--- config.mk ---
export PLATFORM = ihp-sg13g2
export DESIGN_NAME = mips_cpu_bus_arbiter_flat
export DESIGN_NICKNAME = d
export VERILOG_FILES = /design/src/rtl/mips_cpu_bus_arbiter_pkg.sv /design/src/rtl/mips_cpu_bus_arbiter_if.sv /design/src/rtl/mips_cpu_bus_arbiter_wait_timer.sv /design/src/rtl/mips_cpu_bus_arbiter.sv /design/src/flat_wrapper.sv
export SDC_FILE = /design/constraint.sdc
export NUM_CORES = 1
export LEC_CHECK = 0
export BUFFER_PORTS_ARGS = -buffer_cell sg13g2_buf_1
export CORE_MARGIN = 18
export CORE_UTILIZATION = 45
export DETAILED_ROUTE_END_ITERATION = 16
export HOLD_SLACK_MARGIN = 0.08
export PLACE_DENSITY = 0.73
export SYNTH_ARGS = -nofsm -noshare
export SYNTH_HDL_FRONTEND = slang
export SYNTH_SLANG_ARGS = --single-unit
--- constraint.sdc ---
create_clock -name clk -period 3.3 [get_ports clk]
set_clock_uncertainty 0.1 [all_clocks]
set_input_delay 0.165 -clock clk [delete_from_list [all_inputs] [get_ports clk]]
set_output_delay 0.165 -clock clk [all_outputs]
set_load 0.05 [all_outputs]
--- src/rtl/mips_cpu_bus_arbiter_pkg.sv ---
// Shared types for the CPU bus arbiter: FSM states,
// grant owner and the fetch/data tie-break helper.
package mips_cpu_bus_pkg;

  typedef enum logic [1:0] {
    IDLE,
    ACCESS,
    RESP
  } bus_state_e;

  typedef enum logic {
    GRANT_FETCH,
    GRANT_DATA
  } grant_e;

  localparam logic [3:0]  BE_ALL    = 4'b1111;
  localparam logic [3:0]  BE_NONE   = 4'b0000;
  localparam logic [31:0] WORD_MASK = 32'hFFFF_FFFC;

  // On a tie the requester that lost last time wins.
  function automatic grant_e arb_pick(
    input logic   f,
    input logic   d,
    input grant_e last
  );
    if (f && d) begin
      return (last == GRANT_DATA) ? GRANT_FETCH
                                  : GRANT_DATA;
    end
    return d ? GRANT_DATA : GRANT_FETCH;
  endfunction

endpackage

--- src/rtl/mips_cpu_bus_arbiter_if.sv ---
// CPU-side request ports and Avalon master bus
// of the arbiter, bundled with direction views.
interface mips_cpu_bus_arbiter_if;

  logic        ifetch_req;
  logic [31:0] ifetch_addr;
  logic [31:0] ifetch_rdata;
  logic        ifetch_done;
  logic        ifetch_err;

  logic        dmem_req;
  logic        dmem_we;
  logic [31:0] dmem_addr;
  logic [31:0] dmem_wdata;
  logic [3:0]  dmem_be;
  logic [31:0] dmem_rdata;
  logic        dmem_done;
  logic        dmem_err;

  logic [31:0] address;
  logic        read;
  logic        write;
  logic [31:0] writedata;
  logic [3:0]  byteenable;
  logic [31:0] readdata;
  logic        waitrequest;

  logic        busy;

  modport master (
    input  ifetch_req,
    input  ifetch_addr,
    input  dmem_req,
    input  dmem_we,
    input  dmem_addr,
    input  dmem_wdata,
    input  dmem_be,
    input  readdata,
    input  waitrequest,
    output ifetch_rdata,
    output ifetch_done,
    output ifetch_err,
    output dmem_rdata,
    output dmem_done,
    output dmem_err,
    output address,
    output read,
    output write,
    output writedata,
    output byteenable,
    output busy
  );

  modport slave (
    output ifetch_req,
    output ifetch_addr,
    output dmem_req,
    output dmem_we,
    output dmem_addr,
    output dmem_wdata,
    output dmem_be,
    output readdata,
    output waitrequest,
    input  ifetch_rdata,
    input  ifetch_done,
    input  ifetch_err,
    input  dmem_rdata,
    input  dmem_done,
    input  dmem_err,
    input  address,
    input  read,
    input  write,
    input  writedata,
    input  byteenable,
    input  busy
  );

endinterface

--- src/rtl/mips_cpu_bus_arbiter_wait_timer.sv ---
// Counts stalled Avalon cycles and flags the cycle
// whose stall would reach the configured limit.
module bus_wait_timer #(
  parameter int unsigned LIMIT = 255
) (
  input  logic clk,
  input  logic reset,
  input  logic clr_i,
  input  logic en_i,
  output logic expire_o
);

  localparam logic [15:0] LAST = 16'(LIMIT - 1);

  logic [15:0] cnt_q;
  logic [15:0] cnt_d;

  always_comb begin
    cnt_d = cnt_q;
    if (clr_i) begin
      cnt_d = '0;
    end else if (en_i) begin
      cnt_d = cnt_q + 16'd1;
    end
  end

  always_ff @(posedge clk) begin
    if (reset) begin
      cnt_q <= '0;
    end else begin
      cnt_q <= cnt_d;
    end
  end

  assign expire_o = en_i && (cnt_q == LAST);

endmodule

--- src/rtl/mips_cpu_bus_arbiter.sv ---
// Two-requester (fetch/data) arbiter onto a single
// Avalon master with wait timeout and one-cycle reply.
module mips_cpu_bus_arbiter
  import mips_cpu_bus_pkg::*;
#(
  parameter int unsigned WAIT_LIMIT = 255
) (
  input  logic                   clk,
  input  logic                   reset,
  mips_cpu_bus_arbiter_if.master bus
);

  bus_state_e  state_q;
  bus_state_e  state_d;
  grant_e      grant_q;
  grant_e      win;
  logic [31:0] addr_q;
  logic        we_q;
  logic [31:0] wdata_q;
  logic [3:0]  be_q;
  logic [31:0] frdata_q;
  logic [31:0] drdata_q;
  logic        err_q;

  logic req_any;
  logic take;
  logic skip;
  logic in_acc;
  logic wait_en;
  logic expire;
  logic finish;
  logic resp_f;
  logic resp_d;

  assign req_any = bus.ifetch_req | bus.dmem_req;
  assign win     = arb_pick(bus.ifetch_req,
                            bus.dmem_req, grant_q);
  assign take    = (state_q == IDLE) && req_any;
  assign skip    = (win == GRANT_DATA) &&
                   (bus.dmem_be == BE_NONE);
  assign in_acc  = (state_q == ACCESS);
  assign wait_en = in_acc && bus.waitrequest;
  assign finish  = in_acc &&
                   (!bus.waitrequest || expire);

  bus_wait_timer #(
    .LIMIT (WAIT_LIMIT)
  ) u_timer (
    .clk      (clk),
    .reset    (reset),
    .clr_i    (!in_acc),
    .en_i     (wait_en),
    .expire_o (expire)
  );

  always_ff @(posedge clk) begin
    if (reset) begin
      state_q <= IDLE;
    end else begin
      state_q <= state_d;
    end
  end

  always_comb begin
    state_d = state_q;
    unique case (state_q)
      IDLE: begin
        if (req_any) begin
          state_d = skip ? RESP : ACCESS;
        end
      end
      ACCESS: begin
        if (finish) begin
          state_d = RESP;
        end
      end
      RESP:    state_d = IDLE;
      default: state_d = IDLE;
    endcase
  end

  always_ff @(posedge clk) begin
    if (reset) begin
      grant_q  <= GRANT_DATA;
      addr_q   <= '0;
      we_q     <= 1'b0;
      wdata_q  <= '0;
      be_q     <= '0;
      frdata_q <= '0;
      drdata_q <= '0;
      err_q    <= 1'b0;
    end else if (take) begin
      grant_q <= win;
      err_q   <= 1'b0;
      if (win == GRANT_FETCH) begin
        addr_q  <= bus.ifetch_addr & WORD_MASK;
        we_q    <= 1'b0;
        wdata_q <= '0;
        be_q    <= BE_ALL;
      end else begin
        addr_q  <= bus.dmem_addr & WORD_MASK;
        we_q    <= bus.dmem_we;
        wdata_q <= bus.dmem_wdata;
        be_q    <= bus.dmem_be;
      end
      if (skip) begin
        drdata_q <= '0;
      end
    end else if (finish) begin
      // A timed-out transfer returns zero data.
      err_q <= expire;
      if (grant_q == GRANT_FETCH) begin
        frdata_q <= expire ? '0 : bus.readdata;
      end else begin
        drdata_q <= expire ? '0 : bus.readdata;
      end
    end
  end

  always_comb begin
    resp_f = (state_q == RESP) &&
             (grant_q == GRANT_FETCH);
    resp_d = (state_q == RESP) &&
             (grant_q == GRANT_DATA);
    bus.address      = addr_q;
    bus.writedata    = wdata_q;
    bus.byteenable   = be_q;
    bus.read         = in_acc && !we_q;
    bus.write        = in_acc && we_q;
    bus.busy         = (state_q != IDLE);
    bus.ifetch_done  = resp_f;
    bus.ifetch_err   = resp_f && err_q;
    bus.ifetch_rdata = frdata_q;
    bus.dmem_done    = resp_d;
    bus.dmem_err     = resp_d && err_q;
    bus.dmem_rdata   = drdata_q;
  end

endmodule

--- src/flat_wrapper.sv ---
// flat-port wrapper written by rule: the top's interface ports become plain ports
module mips_cpu_bus_arbiter_flat import mips_cpu_bus_pkg::*;
#(
  parameter int unsigned WAIT_LIMIT = 255
)
  (clk, reset, bus_ifetch_req, bus_ifetch_addr, bus_dmem_req, bus_dmem_we, bus_dmem_addr, bus_dmem_wdata, bus_dmem_be, bus_readdata, bus_waitrequest, bus_ifetch_rdata, bus_ifetch_done, bus_ifetch_err, bus_dmem_rdata, bus_dmem_done, bus_dmem_err, bus_address, bus_read, bus_write, bus_writedata, bus_byteenable, bus_busy);
  mips_cpu_bus_arbiter_if bus_i ();
  input  logic clk;
  input  logic reset;
  input wire logic [$bits(bus_i.ifetch_req)-1:0] bus_ifetch_req;
  input wire logic [$bits(bus_i.ifetch_addr)-1:0] bus_ifetch_addr;
  input wire logic [$bits(bus_i.dmem_req)-1:0] bus_dmem_req;
  input wire logic [$bits(bus_i.dmem_we)-1:0] bus_dmem_we;
  input wire logic [$bits(bus_i.dmem_addr)-1:0] bus_dmem_addr;
  input wire logic [$bits(bus_i.dmem_wdata)-1:0] bus_dmem_wdata;
  input wire logic [$bits(bus_i.dmem_be)-1:0] bus_dmem_be;
  input wire logic [$bits(bus_i.readdata)-1:0] bus_readdata;
  input wire logic [$bits(bus_i.waitrequest)-1:0] bus_waitrequest;
  output wire logic [$bits(bus_i.ifetch_rdata)-1:0] bus_ifetch_rdata;
  output wire logic [$bits(bus_i.ifetch_done)-1:0] bus_ifetch_done;
  output wire logic [$bits(bus_i.ifetch_err)-1:0] bus_ifetch_err;
  output wire logic [$bits(bus_i.dmem_rdata)-1:0] bus_dmem_rdata;
  output wire logic [$bits(bus_i.dmem_done)-1:0] bus_dmem_done;
  output wire logic [$bits(bus_i.dmem_err)-1:0] bus_dmem_err;
  output wire logic [$bits(bus_i.address)-1:0] bus_address;
  output wire logic [$bits(bus_i.read)-1:0] bus_read;
  output wire logic [$bits(bus_i.write)-1:0] bus_write;
  output wire logic [$bits(bus_i.writedata)-1:0] bus_writedata;
  output wire logic [$bits(bus_i.byteenable)-1:0] bus_byteenable;
  output wire logic [$bits(bus_i.busy)-1:0] bus_busy;
  assign bus_i.ifetch_req = bus_ifetch_req;
  assign bus_i.ifetch_addr = bus_ifetch_addr;
  assign bus_i.dmem_req = bus_dmem_req;
  assign bus_i.dmem_we = bus_dmem_we;
  assign bus_i.dmem_addr = bus_dmem_addr;
  assign bus_i.dmem_wdata = bus_dmem_wdata;
  assign bus_i.dmem_be = bus_dmem_be;
  assign bus_i.readdata = bus_readdata;
  assign bus_i.waitrequest = bus_waitrequest;
  assign bus_ifetch_rdata = bus_i.ifetch_rdata;
  assign bus_ifetch_done = bus_i.ifetch_done;
  assign bus_ifetch_err = bus_i.ifetch_err;
  assign bus_dmem_rdata = bus_i.dmem_rdata;
  assign bus_dmem_done = bus_i.dmem_done;
  assign bus_dmem_err = bus_i.dmem_err;
  assign bus_address = bus_i.address;
  assign bus_read = bus_i.read;
  assign bus_write = bus_i.write;
  assign bus_writedata = bus_i.writedata;
  assign bus_byteenable = bus_i.byteenable;
  assign bus_busy = bus_i.busy;
  mips_cpu_bus_arbiter #(.WAIT_LIMIT(WAIT_LIMIT)) u_core (.clk(clk), .reset(reset), .bus(bus_i));
endmodule
==> out/results.txt, run 1 <==
Top FF cell, synth -> dfrbpq_1
Gr usage total -> 0.105
Critical path class -> primary input to register
Shortest period the worst path allows -> 2.06 ns
CP Max Fanout -> 8
Worst-Skew Late Latency -> 0.37 ns
Area grow syn2layout -> 47.6%
RR Startpoint -> u_core.grant_q
First-pass GRT wire length -> 54400 um
Worst path slowest cell -> dlygate4sd3_1
Max-slew violation count -> 0
Clock transition at path regs -> 0.02 ns
Gr ovfl total -> 0
Mapped cell area -> 13700 sq um
Sequential power share -> 0.488
Mean Syn Cell Area -> 16.5 sq um
Pwr per Cell Area -> 271 nW/um^2
Int Pwr -> 0.00435 W
Clock power share -> 0.377
CP Cell Sequence -> dlygate4sd3_1 > buf_1 > nand2_1 > buf_1 > buf_1 > buf_1 > buf_1 > buf_1 > and3_1 > nor3_1 > dlygate4sd3_1 > nor3_1
Final Hold Fails -> 0
Worst IR Drop VDD -> 0.00728 V
Dpl cell area -> 16500 sq um
Cell taking the most area after synthesis -> dfrbpq_1
Most used cell, CP -> buf_1
Vias per cell -> 5.14
CP Capture Point -> u_core.bus.address[18]
Tcrit/Tclk final -> 0.624
Worst-case reg-to-reg path depth -> 10
Fmax -> 486 MHz
Synth top area share -> 0.539
Max-fanout violation count -> 1
Die Height -> 211 um
Core box area -> 29600 sq um
Final GP Congestion -> 0.598
Synth Warn # -> 1
Top post-synthesis cells by count -> 151 x dfrbpq_1, 102 x o21ai_1, 81 x nand2_1
Via count -> 7477
Worst path max stage delay -> 0.39 ns
Post-Route Setup TNS -> 0 ns
Final WL -> 35100 um
Distinct cells, synth -> 35
Worst min path class -> register to register
Status -> finished with violations
CTS tree -> built
CTS buffer count -> 49
# setup viols final -> 0
LEAKAGE -> 744 nW
Layout Utilization -> 0.683
R2r setup slk -> 1.29 ns
Gates resized, CTS repair -> 0
CTS Sinks -> 151
NumNets Final -> 1585
Crit path DAT -> 2.19 ns
Wire length per cell -> 24.1 um
RSZ-0062 raised after global routing -> false
IO Pins -> 277
Cell Rows -> 45
DRT iter0 DRCs -> 348
Clock Path Buffers -> 3
# diodes -> 0
Worst-Margin Slew -> 0.516 ns
Die W -> 211 um
Setup bufs post-CTS -> 0
Total power -> 0.00548 W
Post-DP HPWL -> 25000 um
Hold path start -> u_core.bus.writedata[15]
Share of cells above drive strength 1 -> 0.0825
Largest net degree at the start of global routing -> 17
Area contributors post-synth -> dfrbpq_1 54%, o21ai_1 6.7%, nor3_1 4.8%, nand2_2 4.8%, nand2_1 4.3%
Critical Path Start Type -> primary input
Design area -> 20200 sq um
Worst reg2reg endpoint -> u_core.bus.address[18]
IO buf count -> 270
Vias in the first global route -> 7841
Max Cap Viol -> 0
CP endpoint kind -> register
Top-count cell post-synth -> dfrbpq_1
Worst Path Required -> 3.43 ns
Initial Utilization -> 0.463
TritonRoute pass-1 iters -> 5
Initial antenna violation count -> 0
Die area -> 44300 sq um
Clk root buf -> buf_8
Hold bufs inserted after CTS -> 134
Switching share of power -> 0.206
Crit. Startpoint -> bus_ifetch_req
DRC errors left -> 0
Post-route ant nets -> 0
H-tree depth -> 5
Switching pwr -> 0.00113 W
Number of synthesized register bits -> 151
Failing checks -> fanout limit
Comb pwr share -> 0.135
Tapcells -> 0
Syn Inst Count -> 829
Worst slew margin -> 0.794
Sequential fraction of the synthesis area -> 0.539
[stage by stage]
step	instances	setup slack, ns	hold WS [ns]
after CTS	1454	1.36	0.183
after global placement	1262	1.39	0.170
final	1454	1.24	0.180
after floorplan	980	2.07	0.154
after detailed placement	1262	1.37	0.176
after global routing	1454	1.15	0.195
[worst max-delay path, delay by kind of cell]
kind	cells	cell delay (ns)
simple gates	4	0.33
buf+inv	8	1.68
[power by group through the flow]
stage	registers (W)	clock network (W)	logic, W
floorplan	0.00286	0	0.000249
global placement	0.00269	0	0.000579
detailed placement	0.00270	0	0.000584
CTS	0.00268	0.00209	0.000719
global route	0.00269	0.00218	0.000795
finish	0.00268	0.00206	0.000740
[cells in the final DEF, fill, tap and decap left out, drive strengths merged, types with 4 or more instances in the layout]
master	netlist	layout
dfrbpq	151	151
and3	31	31
tiehi	1	151
nor2	58	58
nor4	10	10
mux2	4	4
a21oi	37	37
dlygate4sd3	0	134
and2	7	7
o21ai	102	102
inv	73	82
buf	72	403
nand3	36	36
xnor2	8	8
nor2b	4	4
nor3	74	74
nand2	141	141
[registers in the layout (all words and copies together) (netlist names)]
| register | count |
|---|---|
| u_core.bus.byteenable | 4 |
| u_core.bus.address | 30 |
| u_core.we_q | 1 |
| u_core.bus.dmem_rdata | 32 |
| u_core.state_q | 2 |
| u_core.u_timer.cnt_q | 16 |
| u_core.bus.writedata | 32 |
| u_core.bus.ifetch_rdata | 32 |
| u_core.err_q | 1 |
| u_core.grant_q | 1 |
[metal layers]
layer,share of wire,vias to the layer above,track usage,wire [um]
Metal1,-,3945,-,-
Metal2,0.54,3321,0.271,18900
Metal3,0.43,209,0.159,15000
Metal4,0.034,2,0.00339,1190
Metal5,0.000029,-,0,1
[kinds of logic (layout without fill, tap and decap cells)]
family	count (synthesis)	in the layout	share of synthesized area
flip-flops	151	151	0.539
other	2	153	0.00106
AND/OR/NAND/NOR	376	376	0.256
XOR/XNOR	9	9	0.00952
AO/OA/AOI/OAI	142	142	0.0962
buffers and inverters	145	619	0.0929
multiplexers	4	4	0.00529
[worst min path at each step]
stage	endpoint	slack [ns]	cells after the start
after floorplan	u_core.bus.dmem_rdata[10]	0.15	2
final	u_core.bus.writedata[15]	0.18	2
after global routing	u_core.bus.writedata[28]	0.20	2
after global placement	u_core.bus.writedata[1]	0.17	2
after CTS	u_core.bus.writedata[15]	0.18	2
after detailed placement	u_core.bus.writedata[6]	0.18	2
[area by class of cell]
cell class / instances / area, sq um
tie: 153 / 1110
timing repair buffer: 488 / 4760
clock inverter: 9 / 49.0
fill: 1348 / 9390
clock buffer: 49 / 1500
multi-input combinational: 531 / 5030
sequential: 151 / 7400
inverter: 73 / 397
No activity file was read; power rests on OpenSTA's default activity.
==> inputs of run 2 (changes only) <==
--- a/config.mk
+++ b/config.mk
@@ -5,6 +5,7 @@
 export SDC_FILE = /design/constraint.sdc
 export NUM_CORES = 1
 export LEC_CHECK = 0
+export ABC_AREA = 1
 export BUFFER_PORTS_ARGS = -buffer_cell sg13g2_buf_1
 export CORE_MARGIN = 18
 export CORE_UTILIZATION = 45
==> constraint.sdc (replaced) <==
create_clock -name clk -period 2.1 [get_ports clk]
set_clock_uncertainty 0.1 [all_clocks]
set_input_delay 0.105 -clock clk [delete_from_list [all_inputs] [get_ports clk]]
set_output_delay 0.105 -clock clk [all_outputs]
set_load 0.05 [all_outputs]
==> out/results.txt, run 2 <==
Status -> finished with violations
Failing checks -> fanout limit
Syn Inst Count -> 879
Metal4 WL -> 1900 um
LEAKAGE -> 704 nW
Tapcells -> 0
RR Startpoint -> u_core.grant_q
Area contributors post-synth -> dfrbpq_1 55%, nand2_1 7.8%, nor2_1 6.5%, nand2b_1 6.5%, nand3_1 4.8%
Post-Route Setup TNS -> 0 ns
Comb pwr share -> 0.136
Post-route ant nets -> 0
Clock transition at path regs -> 0.03 ns
Via count -> 7769
Wl on Metal2 -> 19400 um
TritonRoute pass-1 iters -> 4
Critical Path Start Type -> primary input
Switching pwr -> 0.00179 W
Pwr per Cell Area -> 422 nW/um^2
CP Cell Sequence -> dlygate4sd3_1 > buf_1 > nand2_1 > and2_1 > inv_1 > nor2_1 > buf_1 > a22oi_1 > nor2_1 > dlygate4sd3_1
Wire length per cell -> 23.9 um
Commonest non-fill, non-tap cell in the layout -> buf_1
Clk root buf -> buf_8
Mean Syn Cell Area -> 15.4 sq um
RSZ-0062 raised after global routing -> false
Gr usage total -> 0.110
Number of synthesized register bits -> 151
Synth Warn # -> 1
Cell taking the most area after synthesis -> dfrbpq_1
Fmax -> 505 MHz
Clock Path Buffers -> 3
Mux share of post-synthesis cell area -> 0
Buffer and inverter count on the worst path -> 5
Worst path max stage delay -> 0.39 ns
Crit path DAT -> 2.13 ns
Worst min path class -> primary input to register
Worst-case reg-to-reg path depth -> 8
Mapped cell area -> 13500 sq um
Post-synthesis compound-gate area fraction -> 0.0592
Design area -> 20400 sq um
Top post-synthesis cells by count -> 151 x dfrbpq_1, 145 x nand2_1, 121 x nor2_1
Critical path class -> primary input to register
CP endpoint kind -> register
Vias per cell -> 5.10
# setup viols final -> 0
Sequential power share -> 0.487
IO Pins -> 277
CP Max Fanout -> 8
Shortest period the worst path allows -> 1.98 ns
Final Hold Fails -> 0
Worst-Margin Slew -> 0.362 ns
Worst Hold Endpoint -> u_core.bus.ifetch_rdata[30]
Tcrit/Tclk final -> 0.944
CTS Sinks -> 151
CP top delay family -> buffers and inverters
DRC errors left -> 0
Multi-input logic area -> 5210 sq um
Max Cap Viol -> 0
Worst IR Drop VDD -> 0.00679 V
R2r setup slk -> 0.16 ns
First-pass GRT wire length -> 55700 um
Vias in the first global route -> 7868
# diodes -> 0
Final WL -> 36300 um
Commonest cells after routing, fill and taps aside -> 356 x buf_1, 151 x dfrbpq_1, 151 x tiehi
Hold path start -> reset
Dpl cell area -> 16600 sq um
Core box area -> 29400 sq um
Largest net degree at the start of global routing -> 17
DR top layer -> Metal4
CTS buffer count -> 49
Post-DP HPWL -> 25600 um
Int Pwr -> 0.00683 W
NumNets Final -> 1653
Simple-Gate Fraction of Synth Area -> 0.326
Sequential fraction of the synthesis area -> 0.548
Worst path slowest cell -> dlygate4sd3_1
DRT iter0 DRCs -> 486
Area grow syn2layout -> 51.1%
Switching share of power -> 0.207
FF+latch area -> 7400 sq um
Max-slew violation count -> 0
Initial Utilization -> 0.459
Share of cells above drive strength 1 -> 0.0434
Die Height -> 209 um
Max-fanout violation count -> 1
Top FF cell, synth -> dfrbpq_1
Worst slew margin -> 0.856
Synth top area share -> 0.548
H-tree depth -> 5
XOR/XNOR Fraction of Synth Area -> 0
Gr ovfl total -> 0
CTS tree -> built
Cell Rows -> 45
Final GP Congestion -> 0.601
Distinct cells, synth -> 29
Die W -> 209 um
Metal3 WL -> 15100 um
Clock power share -> 0.378
Top-count cell post-synth -> dfrbpq_1
IO buf count -> 270
Fillers -> 1413
Main combinational cell family by area after synthesis -> simple AND/OR/NAND/NOR gates
Initial antenna violation count -> 0
Worst-Skew Late Latency -> 0.37 ns
Worst reg2reg endpoint -> u_core.bus.writedata[16]
Die area -> 43800 sq um
Worst Path Required -> 2.25 ns
Worst Hold Path Cells -> 4
[run 2: changes by cell type after synthesis, sizes merged, moves of 31 or more]
cell | previous run | this run
nor2b | 4 | 69
nor3 | 74 | 15
nand2b | 1 | 98
nor2 | 58 | 123
a22oi | 0 | 33
nand3 | 36 | 71
and3 | 31 | 0
o21ai | 102 | 38
[run 2: area by class of cell]
class / count / share of cell area
Sequential cell: 151 / 0.363
Multi-Input combinational cell: 615 / 0.255
Timing Repair Buffer: 495 / 0.237
Clock buffer: 49 / 0.0737
Tie cell: 153 / 0.0544
Inverter: 50 / 0.0142
Clock inverter: 9 / 0.00240
[run 2: worst max path at each step]
stage,cells past startpoint,from,end
after CTS,8,u_core.state_q[1],u_core.bus.address[31]
after detailed placement,12,bus_waitrequest,u_core.bus.ifetch_rdata[15]
final,10,bus_ifetch_req,u_core.bus.writedata[16]
after global placement,12,bus_waitrequest,u_core.bus.ifetch_rdata[13]
after floorplan,3,u_core.grant_q,bus_dmem_err
after global routing,10,bus_ifetch_req,u_core.bus.writedata[16]
[run 2: stage by stage]
step | setup slack [ns] | util | std cells | hold slack (ns) | total power (W)
2_1_floorplan | 0.717 | - | 1030 | 0.119 | 0.00489
3_3_place_gp | 0.310 | 0.565 | 1325 | 0.176 | 0.00516
3_5_place_dp | 0.247 | 0.565 | 1325 | 0.177 | 0.00517
4_1_cts | 0.0203 | 0.692 | 1518 | 0.0803 | 0.00861
5_1_grt | 0.00336 | 0.694 | 1522 | 0.111 | 0.00889
6_report | 0.118 | 0.694 | 1522 | 0.111 | 0.00862
[run 2: routing by layer]
layer,track usage,up-vias
Metal1,-,4045
Metal3,0.160,252
Metal4,0.00442,0
Metal5,0,-
Metal2,0.291,3472
[run 2: timing repair]
item / CTS / global route
setup endpoints to repair: 0 / 17
resized for setup: 0 / 1
hold buffers: 135 / 1
endpoints found under the hold margin: 141 / 1
setup buffers: 0 / 3
[run 2: logic make-up after synthesis]
logic type | count (synthesis)
and+or+nand+nor | 534
DFF | 151
buffers and inverters | 111
AOI/OAI and AO/OA | 81
other | 2
[run 2: power by group through the flow]
stage / registers [W] / logic (W) / clock network, W
final: 0.00419 / 0.00117 / 0.00326
after global routing: 0.00420 / 0.00126 / 0.00343
after CTS: 0.00419 / 0.00113 / 0.00329
after detailed placement: 0.00422 / 0.000949 / 0
after global placement: 0.00422 / 0.000940 / 0
after floorplan: 0.00448 / 0.000405 / 0
[run 2: worst min-delay path, cell delays in order]
cell	delay [ns]
buf_1	0.19
inv_1	0.16
nand2_1	0.07
nor2_1	0.03
==> inputs of run 3 (changes only) <==
--- a/config.mk
+++ b/config.mk
@@ -5,7 +5,6 @@
 export SDC_FILE = /design/constraint.sdc
 export NUM_CORES = 1
 export LEC_CHECK = 0
-export ABC_AREA = 1
 export BUFFER_PORTS_ARGS = -buffer_cell sg13g2_buf_1
 export CORE_MARGIN = 18
 export CORE_UTILIZATION = 45
==> constraint.sdc (replaced) <==
create_clock -name clk -period 2.42 [get_ports clk]
set_clock_uncertainty 0.1 [all_clocks]
set_input_delay 0.121 -clock clk [delete_from_list [all_inputs] [get_ports clk]]
set_output_delay 0.121 -clock clk [all_outputs]
set_load 0.05 [all_outputs]
==> out/results.txt, run 3 (synthesized netlist as in run 1, its figures left out) <==
Final Hold Fails -> 0
Worst path max stage delay -> 0.39 ns
Post-route ant nets -> 0
NumNets Final -> 1591
CTS buffer count -> 49
CP Cell Sequence -> dlygate4sd3_1 > buf_1 > nand2_1 > buf_1 > buf_1 > buf_1 > buf_1 > buf_1 > and3_1 > nor3_1 > dlygate4sd3_1 > nor3_1
Die Height -> 211 um
Worst Path Required -> 2.55 ns
Layout Utilization -> 0.686
Worst slew margin -> 0.785
Final WL -> 36500 um
Metal4 WL -> 1800 um
Most used cell, CP -> buf_1
Core box area -> 29600 sq um
DRT iter0 DRCs -> 576
Clk root buf -> buf_8
Shortest period the worst path allows -> 2.07 ns
Worst min path class -> register to register
Worst-Margin Slew -> 0.538 ns
Initial antenna violation count -> 0
Post-Route Setup TNS -> 0 ns
Critical path class -> primary input to register
Commonest non-fill, non-tap cell in the layout -> buf_1
Via count -> 7742
Largest net degree at the start of global routing -> 17
Metal3 WL -> 15300 um
Buffer and inverter count on the worst path -> 8
IO buf count -> 270
Cell Rows -> 45
Clock Path Buffers -> 3
Worst path slowest cell -> dlygate4sd3_1
Tcrit/Tclk final -> 0.857
Gr ovfl total -> 0
Max-fanout violation count -> 1
Crit path DAT -> 2.20 ns
Gates resized, CTS repair -> 0
H-tree depth -> 5
Share of cells above drive strength 1 -> 0.0856
Die W -> 211 um
Status -> finished with violations
CTS Sinks -> 151
# diodes -> 0
# setup viols final -> 0
Final GP Congestion -> 0.605
Clock transition at path regs -> 0.02 ns
Die area -> 44300 sq um
Hold bufs inserted after CTS -> 137
Fin worst setup slack -> 0.347 ns
Wl on Metal2 -> 19400 um
Tapcells -> 0
First-pass GRT wire length -> 56100 um
Vias per cell -> 5.30
Failing checks -> fanout limit
LEAKAGE -> 744 nW
CP top delay family -> buffers and inverters
IO Pins -> 277
Post-DP HPWL -> 25100 um
Initial Utilization -> 0.463
RSZ-0062 raised after global routing -> false
Commonest cells after routing, fill and taps aside -> 351 x buf_1, 151 x dfrbpq_1, 151 x tiehi
CP Max Fanout -> 8
Pwr per Cell Area -> 369 nW/um^2
Gr usage total -> 0.109
Setup bufs post-CTS -> 0
CTS tree -> built
Worst IR Drop VDD -> 0.0134 V
Pre-CTS setup slack -> 0.732 ns
Max-slew violation count -> 0
DRC errors left -> 0
TritonRoute pass-1 iters -> 4
Worst-Skew Late Latency -> 0.36 ns
Vias in the first global route -> 7909
Fillers -> 1338
Fmax -> 482 MHz
CP endpoint kind -> register
Max Cap Viol -> 0
Area grow syn2layout -> 48.3%
Wire length per cell -> 25.0 um
Critical Path Start Type -> primary input
==> run 3: final cells by class <==
| cell class | instances | area, sq um | share of cell area |
|---|---|---|---|
| sequential | 151 | 7400 | 0.364 |
| inverter | 73 | 397 | 0.0195 |
| clock buffer | 49 | 1500 | 0.0740 |
| clock inverter | 9 | 49.0 | 0.00241 |
| tie | 153 | 1110 | 0.0546 |
| multi-input combinational | 531 | 5030 | 0.247 |
| timing repair buffer | 494 | 4850 | 0.238 |
==> run 3: report_power, final <==
group | internal, W | total [W] | switching (W)
logic | 0.000374 | 0.00102 | 0.000641
clock network | 0.00197 | 0.00284 | 0.000869
registers | 0.00359 | 0.00365 | 0.0000612
total | 0.00593 | 0.00751 | 0.00157
==> run 3: final timing paths <==
kind | startpoint | to | slack, ns | cells past startpoint
max | bus_ifetch_req | u_core.bus.address[13] | 0.35 | 12
min | u_core.bus.writedata[12] | u_core.bus.writedata[12] | 0.18 | 2
max reg2reg | u_core.grant_q | u_core.bus.address[13] | 0.36 | 10
min reg2reg | u_core.bus.writedata[12] | u_core.bus.writedata[12] | 0.18 | 2
==> run 3: per-layer routing <==
metal   track usage  part of all wire  vias up
Metal2        0.288              0.53     3484
Metal5            0                 0        -
Metal1            -                 -     3958
Metal4      0.00419             0.049        0
Metal3        0.160              0.42      300
==> run 3: stage by stage <==
step                hold slack [ns]  instance area, sq um  instances  power [W]
finish                        0.177                 20300       1460    0.00751
global route                  0.174                 20300       1460    0.00773
detailed placement            0.174                 16500       1265    0.00448
CTS                           0.166                 20300       1460    0.00750
global placement              0.170                 16500       1265    0.00446
floorplan                     0.110                 14800        980    0.00425
==> run 3: worst min-delay path: cells and delay by family, from the launching register on <==
family / cells / cell delay (ns)
compound gates: 1 / 0.04
flops: 1 / 0.17
simple gates: 1 / 0.03
